### config.mk
export PLATFORM = ihp-sg13g2
export DESIGN_NAME = board_io_adapter
export DESIGN_NICKNAME = d
export VERILOG_FILES = /design/src/rtl/board_io_adapter.sv
export SDC_FILE = /design/constraint.sdc
export NUM_CORES = 1
export LEC_CHECK = 0
export BUFFER_PORTS_ARGS = -buffer_cell sg13g2_buf_2
export CAP_MARGIN = 20
export CORE_ASPECT_RATIO = 1.2
export CORE_MARGIN = 24
export CORE_UTILIZATION = 35
export DETAILED_ROUTE_END_ITERATION = 10
export GPL_ROUTABILITY_DRIVEN = 0
export HOLD_SLACK_MARGIN = 0.06
export SKIP_LAST_GASP = 1
export SLEW_MARGIN = 40
export SYNTH_ARGS = -nofsm -noshare
export SYNTH_HDL_FRONTEND = slang
export SYNTH_SLANG_ARGS = --single-unit
### constraint.sdc
create_clock -name clk -period 1.9 [get_ports clk]
set_input_delay 0.38 -clock clk [delete_from_list [all_inputs] [get_ports clk]]
set_output_delay 0.38 -clock clk [all_outputs]
set_load 0.05 [all_outputs]
### src/rtl/board_io_adapter.sv
// Board-side I/O adapter: button synchroniser/debouncer, colour depth reduction and sync re-timing.
// Define BOARD_IO_DITHER_EN to add 2x2 ordered dithering to the colour reduction.
module board_io_adapter #(
  parameter int unsigned IN_BITS         = 4,
  parameter int unsigned OUT_BITS        = 2,
  parameter int unsigned N_BTN           = 3,
  parameter int unsigned SYNC_STAGES     = 2,
  parameter int unsigned DEBOUNCE_CYCLES = 250000
) (
  input  logic                clk,
  input  logic                rst,
  input  logic [N_BTN-1:0]    btn_raw,
  output logic [N_BTN-1:0]    btn_level,
  output logic [N_BTN-1:0]    btn_press,
  input  logic [IN_BITS-1:0]  in_r,
  input  logic [IN_BITS-1:0]  in_g,
  input  logic [IN_BITS-1:0]  in_b,
  input  logic                in_hs,
  input  logic                in_vs,
  output logic [OUT_BITS-1:0] out_r,
  output logic [OUT_BITS-1:0] out_g,
  output logic [OUT_BITS-1:0] out_b,
  output logic                out_hs,
  output logic                out_vs,
  output logic                frame_start
);
  localparam int unsigned D  = IN_BITS - OUT_BITS;
  localparam int unsigned CW = $clog2(DEBOUNCE_CYCLES);

  if (OUT_BITS < 1 || OUT_BITS > IN_BITS) begin : g_bad_bits
    $error("board_io_adapter: OUT_BITS must satisfy 1 <= OUT_BITS <= IN_BITS");
  end
  if (SYNC_STAGES < 2 || DEBOUNCE_CYCLES < 2) begin : g_bad_btn
    $error("board_io_adapter: SYNC_STAGES and DEBOUNCE_CYCLES must be >= 2");
  end

  for (genvar i = 0; i < N_BTN; i++) begin : g_btn
    logic [SYNC_STAGES-1:0] sync_q, sync_d;
    logic [CW-1:0]          cnt_q, cnt_d;
    logic                   lvl_q, lvl_d, prs_q, prs_d;
    logic                   s;

    assign s = sync_q[SYNC_STAGES-1];

    always_comb begin
      sync_d = {sync_q[SYNC_STAGES-2:0], btn_raw[i]};
      cnt_d  = cnt_q;
      lvl_d  = lvl_q;
      prs_d  = 1'b0;
      if (s == lvl_q) begin
        cnt_d = '0;
      end else if (cnt_q == CW'(DEBOUNCE_CYCLES - 1)) begin
        lvl_d = s;
        cnt_d = '0;
        prs_d = s;
      end else begin
        cnt_d = cnt_q + CW'(1);
      end
    end

    always_ff @(posedge clk) begin
      if (rst) begin
        sync_q <= '0;
        cnt_q  <= '0;
        lvl_q  <= 1'b0;
        prs_q  <= 1'b0;
      end else begin
        sync_q <= sync_d;
        cnt_q  <= cnt_d;
        lvl_q  <= lvl_d;
        prs_q  <= prs_d;
      end
    end

    assign btn_level[i] = lvl_q;
    assign btn_press[i] = prs_q;
  end

  logic [OUT_BITS-1:0] r_q, g_q, b_q, r_d, g_d, b_d;
  logic                hs_q, vs_q, fs_q;
  logic                hs_fall, vs_fall;

  // The registered syncs double as the one-cycle delayed copies for edge detection.
  assign hs_fall = hs_q & ~in_hs;
  assign vs_fall = vs_q & ~in_vs;

  if (D == 0) begin : g_pass
    assign r_d = in_r;
    assign g_d = in_g;
    assign b_d = in_b;
  end else begin : g_reduce
`ifdef BOARD_IO_DITHER_EN
    logic         xp_q, xp_d, yp_q, yp_d;
    logic [1:0]   t;
    logic [D-1:0] thr;

    function automatic logic [OUT_BITS-1:0] dither(input logic [IN_BITS-1:0] v,
                                                   input logic [D-1:0]       th);
      logic [OUT_BITS-1:0] q;
      logic [D-1:0]        e;
      q = v[IN_BITS-1 -: OUT_BITS];
      e = v[D-1:0];
      return (e > th && q != '1) ? q + OUT_BITS'(1) : q;
    endfunction

    always_comb begin
      xp_d = hs_fall ? 1'b0 : ~xp_q;
      yp_d = vs_fall ? 1'b0 : (yp_q ^ hs_fall);
      case ({yp_q, xp_q})
        2'b00:   t = 2'd0;
        2'b01:   t = 2'd2;
        2'b10:   t = 2'd3;
        default: t = 2'd1;
      endcase
    end

    if (D == 1) begin : g_thr1
      assign thr = t[1];
    end else begin : g_thrn
      assign thr = D'(t) << (D - 2);
    end

    always_ff @(posedge clk) begin
      if (rst) begin
        xp_q <= 1'b0;
        yp_q <= 1'b0;
      end else begin
        xp_q <= xp_d;
        yp_q <= yp_d;
      end
    end

    assign r_d = dither(in_r, thr);
    assign g_d = dither(in_g, thr);
    assign b_d = dither(in_b, thr);
`else
    logic unused_residual;
    assign unused_residual = ^{in_r[D-1:0], in_g[D-1:0], in_b[D-1:0]};
    assign r_d = in_r[IN_BITS-1 -: OUT_BITS];
    assign g_d = in_g[IN_BITS-1 -: OUT_BITS];
    assign b_d = in_b[IN_BITS-1 -: OUT_BITS];
`endif
  end

  always_ff @(posedge clk) begin
    if (rst) begin
      r_q  <= '0;
      g_q  <= '0;
      b_q  <= '0;
      hs_q <= 1'b1;
      vs_q <= 1'b1;
      fs_q <= 1'b0;
    end else begin
      r_q  <= r_d;
      g_q  <= g_d;
      b_q  <= b_d;
      hs_q <= in_hs;
      vs_q <= in_vs;
      fs_q <= vs_fall;
    end
  end

  assign out_r       = r_q;
  assign out_g       = g_q;
  assign out_b       = b_q;
  assign out_hs      = hs_q;
  assign out_vs      = vs_q;
  assign frame_start = fs_q;
endmodule

==> results.tsv, run 1 <==
metric	value	unit
die_h	198	um
hold_viol_final	0	
mostFrequentLayoutCells	dfrbpq_1 (75), tiehi (75), nor2_1 (35)	
drt_iter0_drc	131	
ys_seq_elements	75	
clockBufferDepth	2	
finalNetCount	487	
wl	9460	um
worstHoldPathType	input pin to flip-flop	
ant_nets	0	
synth_top_area_share	56.0	%
cts_sinks	75	
period_share	69.9	%
overflow	0	
cts_tree	done	
synth_top_cell_by_area	dfrbpq_1	
synth_area	6560	sq um
syn2layout_area_growth	22.6	%
tapcell.inserted	0	
ys_types	30	
synth-main-ff-cell	dfrbpq_1	
ys_seq_area_share	56.0	%
violations	fanout limit	
status	complete, but fails checks	
fp.dieW	173	um
relSlewSlack	84.0	%
worst_pin_slew	0.400	ns
arrival	1.50	ns
start_kind	flip-flop	
row_count	39	
synth_area_leaders	dfrbpq_1 (56%), xnor2_1 (7.3%), nor3_1 (4.7%)	
period_minus_slack	1.33	ns
finalSetupViolations	0	
antenna_found_initial	0	
cts_root_buf	buf_8	
postCtsSetupRepairBufs	0	
cts_hold_buf	0	
crit_type	flip-flop to flip-flop	
io_buffers	27	
cts.repair.resized	0	
n_antenna_cell	0	
routedWlPerCell	20.1	um
slew_viol_final	0	
drive_above_1_share	10.6	%
p_leak	685	nW
powerDensity	498	nW/um^2
cp_max_fo	8	
numCtsBuffers	17	
required	2.07	ns
grtUsageTotal	3.96	%
fanout_violations	1	
insertion_delay	0.30	ns
dr.pass1.iters	4	
vias	2545	
grt_max_degree	17	
timing.fmax	753	MHz
power.total	4.01	mW
boundaryPins	34	
cp_slowest_cell	nand4_1	
avgViaCountPerCell	5.40	
ys_warn_count	1	
grt_pass1_vias	2569	
critPathMaxStageDelay	0.28	ns
drc	0	
fp.dieArea	34200	sq um
h-tree-depth	4	
rsz0062_at_grt	false	
fillers	1093	
place_hpwl	7060	um
drv_cap	0	
critical_path.cell_chain	nand4_1 > nor4_2 > a21o_2 > buf_1 > nor2_1	
fin_skew	0.00987	ns
core	18400	sq um
grt_pass1_wl	15600	um
fin_tns_setup	0	ns
critPathBufInv	1	
syn_inst	353	
endpoint_kind	flip-flop	
peakVddDrop	13400	uV
crit_family	simple AND/OR/NAND/NOR gates	
path_clk_slew	0.03	ns
syn_area_per_cell	18.6	sq um
start_util	35.7	%
-- per-layer routing --
layer   vias up  wire [um]  track usage (%)
Metal1     1429          -                -
Metal2     1084       5550             10.6
Metal3       32       3800             5.84
Metal4        0        121                0
Metal5        -          0                0
-- cells by family (layout without fill, tap and decap cells) --
logic type                count (synthesis)  after routing  synth area share [%]
AOI/OAI and AO/OA                         9              9                  1.44
xor gates and xnor gates                 48             48                  10.6
buffers and inverters                    33             77                  3.90
DFF                                      75             75                  56.0
muxes                                     5              5                  1.41
other                                     1             75                 0.111
and+or+nand+nor                         182            182                  26.5
-- power by group --
group | total (mW) | internal, mW | switching (mW)
clock | 1.78 | 1.27 | 0.515
sequential | 2.16 | 2.15 | 0.00465
combinational | 0.0730 | 0.0227 | 0.0502
total | 4.01 | 3.44 | 0.569
-- synth_stat cells (3+ instances only) --
cell type,n
nor4_1,20
or3_1,3
xnor2_1,33
nor2_1,35
inv_1,11
a21oi_1,4
nor3_1,34
dfrbpq_1,75
buf_1,16
nand4_1,15
and3_1,3
nand3_1,17
xor2_1,15
buf_2,3
nor4_2,4
nand2b_1,5
mux2_1,4
or4_1,3
or2_1,3
and4_1,5
nor2b_1,18
nand2_1,15
-- flip-flops by register name, summed over array words and instances, names as in the netlist --
| register | count |
|---|---|
| out_g | 2 |
| out_hs | 1 |
| out_b | 2 |
| g_btn.lvl_q | 3 |
| g_btn.cnt_q | 54 |
| g_btn.sync_q | 6 |
| out_vs | 1 |
| frame_start | 1 |
| out_r | 2 |
| g_btn.prs_q | 3 |
-- through the flow --
stage               instance area, sq um  util, %  hold WS [ns]  std cells  setup WS (ns)
finish                              8050     43.7         0.234        471          0.571
detailed placement                  7270     39.5         0.252        449          0.586
floorplan                           7100        -         0.246        427          0.760
global placement                    7270     39.5         0.249        449          0.596
global route                        8050     43.7         0.198        471          0.398
CTS                                 8050     43.7         0.217        471          0.571
-- worst register-to-register path, stage by stage (launching register included) --
cell and delay [ns]:
dfrbpq_1 0.22, nand4_1 0.28, nor4_2 0.23, a21o_2 0.21, buf_1 0.19, nor2_1 0.07
-- area by class of cell --
| class | instances | area (sq um) | area share [%] |
|---|---|---|---|
| inverters | 11 | 59.9 | 0.744 |
| clock inverters | 5 | 27.2 | 0.338 |
| clock buffers | 17 | 749 | 9.31 |
| multi-input cells | 244 | 2620 | 32.6 |
| tie cells | 75 | 544 | 6.76 |
| flip-flops and latches | 75 | 3670 | 45.7 |
| repair buffers | 44 | 368 | 4.58 |
-- final timing paths --
| check | from | end | slack, ns | depth (start not counted) |
|---|---|---|---|---|
| max | g_btn[0].cnt_q[1]$_SDFF_PP0_ | g_btn[0].cnt_q[5]$_SDFF_PP0_ | 0.57 | 5 |
| min reg2reg | g_btn[2].sync_q[0]$_SDFF_PP0_ | g_btn[2].sync_q[1]$_SDFF_PP0_ | 0.26 | 1 |
| max reg2reg | g_btn[0].cnt_q[1]$_SDFF_PP0_ | g_btn[0].cnt_q[5]$_SDFF_PP0_ | 0.57 | 5 |
| min | in_g[2] | out_g[0]$_SDFF_PP0_ | 0.23 | 2 |
Note: power is estimated with default switching activity, not from simulation.
==> run 2, diff against run 1 <==
--- a/config.mk
+++ b/config.mk
@@ -5,6 +5,7 @@
 export SDC_FILE = /design/constraint.sdc
 export NUM_CORES = 1
 export LEC_CHECK = 0
+export ABC_AREA = 1
 export BUFFER_PORTS_ARGS = -buffer_cell sg13g2_buf_2
 export CAP_MARGIN = 20
 export CORE_ASPECT_RATIO = 1.2
==> constraint.sdc (replaced) <==
create_clock -name clk -period 1.35 [get_ports clk]
set_input_delay 0.27 -clock clk [delete_from_list [all_inputs] [get_ports clk]]
set_output_delay 0.27 -clock clk [all_outputs]
set_load 0.05 [all_outputs]
==> results.tsv, run 2 <==
metric	value	unit
status	complete, but fails checks	
violations	fanout limit, setup timing	
synth_top_cell_by_area	dfrbpq_1	
mostFrequentLayoutCells	tiehi (75), dfrbpq_1 (68), inv_1 (66)	
fp.dieW	169	um
ys_warn_count	1	
ys_types	22	
largest_reg_flops	54	
io_buffers	27	
cp_slowest_cell	nor3_2	
drt_iter0_drc	110	
numCtsBuffers	17	
syn2layout_area_growth	35.5	%
cts_hold_buf	0	
regMostFlops	g_btn.cnt_q	
synth-main-ff-cell	dfrbpq_1	
ff2ff_setup_slack	-0.05	ns
period_minus_slack	1.40	ns
path_clk_slew	0.03	ns
critPathBufInv	1	
fanout_violations	1	
metal4_length	105	um
drive_above_1_share	17.5	%
ant_nets	0	
cts_sinks	75	
cts_root_buf	buf_8	
finalSetupViolations	6	
dp_slack	-0.0382	ns
ys_seq_elements	75	
peakVddDrop	9610	uV
drv_cap	0	
critPathMaxStageDelay	0.20	ns
syn_inst	375	
worst_pin_slew	0.237	ns
route.metal3.wl	3810	um
placed_area	7090	sq um
timing.fmax	714	MHz
worstHoldPathType	input pin to flip-flop	
final_common_cell	tiehi	
grt_pass1_vias	2712	
crit_family	simple AND/OR/NAND/NOR gates	
antenna_found_initial	0	
start_util	36.2	%
h-tree-depth	4	
syn_area_per_cell	16.3	sq um
routedWlPerCell	17.3	um
hold_viol_final	0	
fp.dieArea	32500	sq um
clockBufferDepth	2	
grtUsageTotal	4.15	%
die_h	193	um
synth_area_leaders	dfrbpq_1 (60%), nor2_1 (7.8%), nor3_1 (7.1%)	
tapcell.inserted	0	
required	1.51	ns
fin_tns_setup	-0.186	ns
crit_type	flip-flop to flip-flop	
rsz0062_at_grt	true	
dr.pass1.iters	4	
boundaryPins	34	
row_count	37	
cp_max_fo	4	
fin_area	8270	sq um
synth_commonest_cells	dfrbpq_1 (75), nor2_1 (66), inv_1 (65)	
wl_metal2	5750	um
powerDensity	697	nW/um^2
period_share	104	%
vias	2714	
insertion_delay	0.30	ns
timing.rr.start	g_btn[1].cnt_q[0]$_SDFF_PP0_	
avgViaCountPerCell	4.86	
overflow	0	
cts_tree	done	
holdPathStages	2	
setup_ws	-0.0498	ns
arrival	1.56	ns
synth_top_area_share	60.2	%
p_leak	577	nW
cpMostUsedCell	nor3_2	
critical_path.cell_chain	nand2_2 > nor3_2 > nand4_1 > nor3_2 > nand4_1 > nor3_2 > buf_1 > nor2_1 > nor3_1	
top_regs	g_btn.cnt_q (54), g_btn.sync_q (6)	
relSlewSlack	90.6	%
place_hpwl	6840	um
grt_pass1_wl	15200	um
synth_area	6100	sq um
grt_max_degree	17	
wl	9670	um
core	16900	sq um
ys_seq_area_share	60.2	%
start_kind	flip-flop	
drc	0	
holdPathEnd	out_g[0]$_SDFF_PP0_	
fin_skew	0.00849	ns
reg2reg_depth	9	
slew_viol_final	0	
n_antenna_cell	0	
endpoint_kind	flip-flop	
hp-start	in_g[2]	
post-synth-top-count-cell	dfrbpq_1	
finalNetCount	565	
fillers	978	
rr_endpoint	g_btn[1].cnt_q[14]$_SDFF_PP0_	
[run 2: worst max path at each step]
stage | startpoint | to | slack (ns) | cells after the start
global placement | g_btn[1].cnt_q[1]$_SDFF_PP0_ | g_btn[1].cnt_q[16]$_SDFF_PP0_ | 0.009 | 10
floorplan | g_btn[2].cnt_q[1]$_SDFF_PP0_ | g_btn[2].cnt_q[15]$_SDFF_PP0_ | -0.04 | 9
detailed placement | g_btn[1].cnt_q[1]$_SDFF_PP0_ | g_btn[1].cnt_q[17]$_SDFF_PP0_ | -0.04 | 10
global route | g_btn[1].cnt_q[0]$_SDFF_PP0_ | g_btn[1].cnt_q[15]$_SDFF_PP0_ | -0.17 | 10
CTS | g_btn[1].cnt_q[0]$_SDFF_PP0_ | g_btn[1].cnt_q[15]$_SDFF_PP0_ | -0.01 | 10
finish | g_btn[1].cnt_q[0]$_SDFF_PP0_ | g_btn[1].cnt_q[14]$_SDFF_PP0_ | -0.05 | 9
[run 2: cell type report]
type / instances / area [sq um] / area share (%)
Clock buffer: 27 / 822 / 9.94
Sequential cell: 75 / 3690 / 44.6
Multi-Input combinational cell: 223 / 2090 / 25.3
Clock inverter: 5 / 27.2 / 0.329
Timing Repair Buffer: 89 / 735 / 8.89
Tie cell: 75 / 544 / 6.58
Inverter: 65 / 361 / 4.37
[run 2: stage by stage]
step / hold slack [ns] / total power, mW / instances / util [%]
after floorplan: 0.246 / 3.13 / 449 / -
after global placement: 0.250 / 3.16 / 501 / 42.1
after detailed placement: 0.251 / 3.16 / 501 / 42.1
after CTS: 0.103 / 5.80 / 546 / 47.8
after global routing: 0.0958 / 5.91 / 559 / 49.1
final: 0.123 / 5.76 / 559 / 49.1
[run 2: what timing repair did]
action                                  CTS  global route
pin swaps                                 3            22
gates resized for setup                   4            31
setup buffers                            13            20
endpoints found under the setup margin    7            28
endpoints found under the hold margin     0             0
[run 2: logic make-up (layout without fill, tap and decap cells)]
| family | Yosys count | count (layout) | synth area share (%) |
|---|---|---|---|
| compound gates | 12 | 12 | 1.78 |
| xor+xnor | 3 | 3 | 0.713 |
| buf+inv | 76 | 186 | 7.10 |
| flops | 75 | 75 | 60.2 |
| other cells | 1 | 75 | 0.119 |
| simple gates | 208 | 208 | 30.1 |
[run 2: power by group]
group,total [mW],switching (mW),internal (mW)
registers,3.03,0.00514,3.03
logic,0.107,0.0734,0.0336
clock network,2.62,0.753,1.86
total,5.76,0.832,4.93
[run 2: layer usage]
| layer | GRT usage (%) | up-vias | part of all wire (%) |
|---|---|---|---|
| Metal1 | - | 1533 | - |
| Metal2 | 10.8 | 1155 | 59 |
| Metal3 | 6.28 | 26 | 39 |
| Metal4 | 0 | 0 | 1.1 |
| Metal5 | 0 | - | 0 |
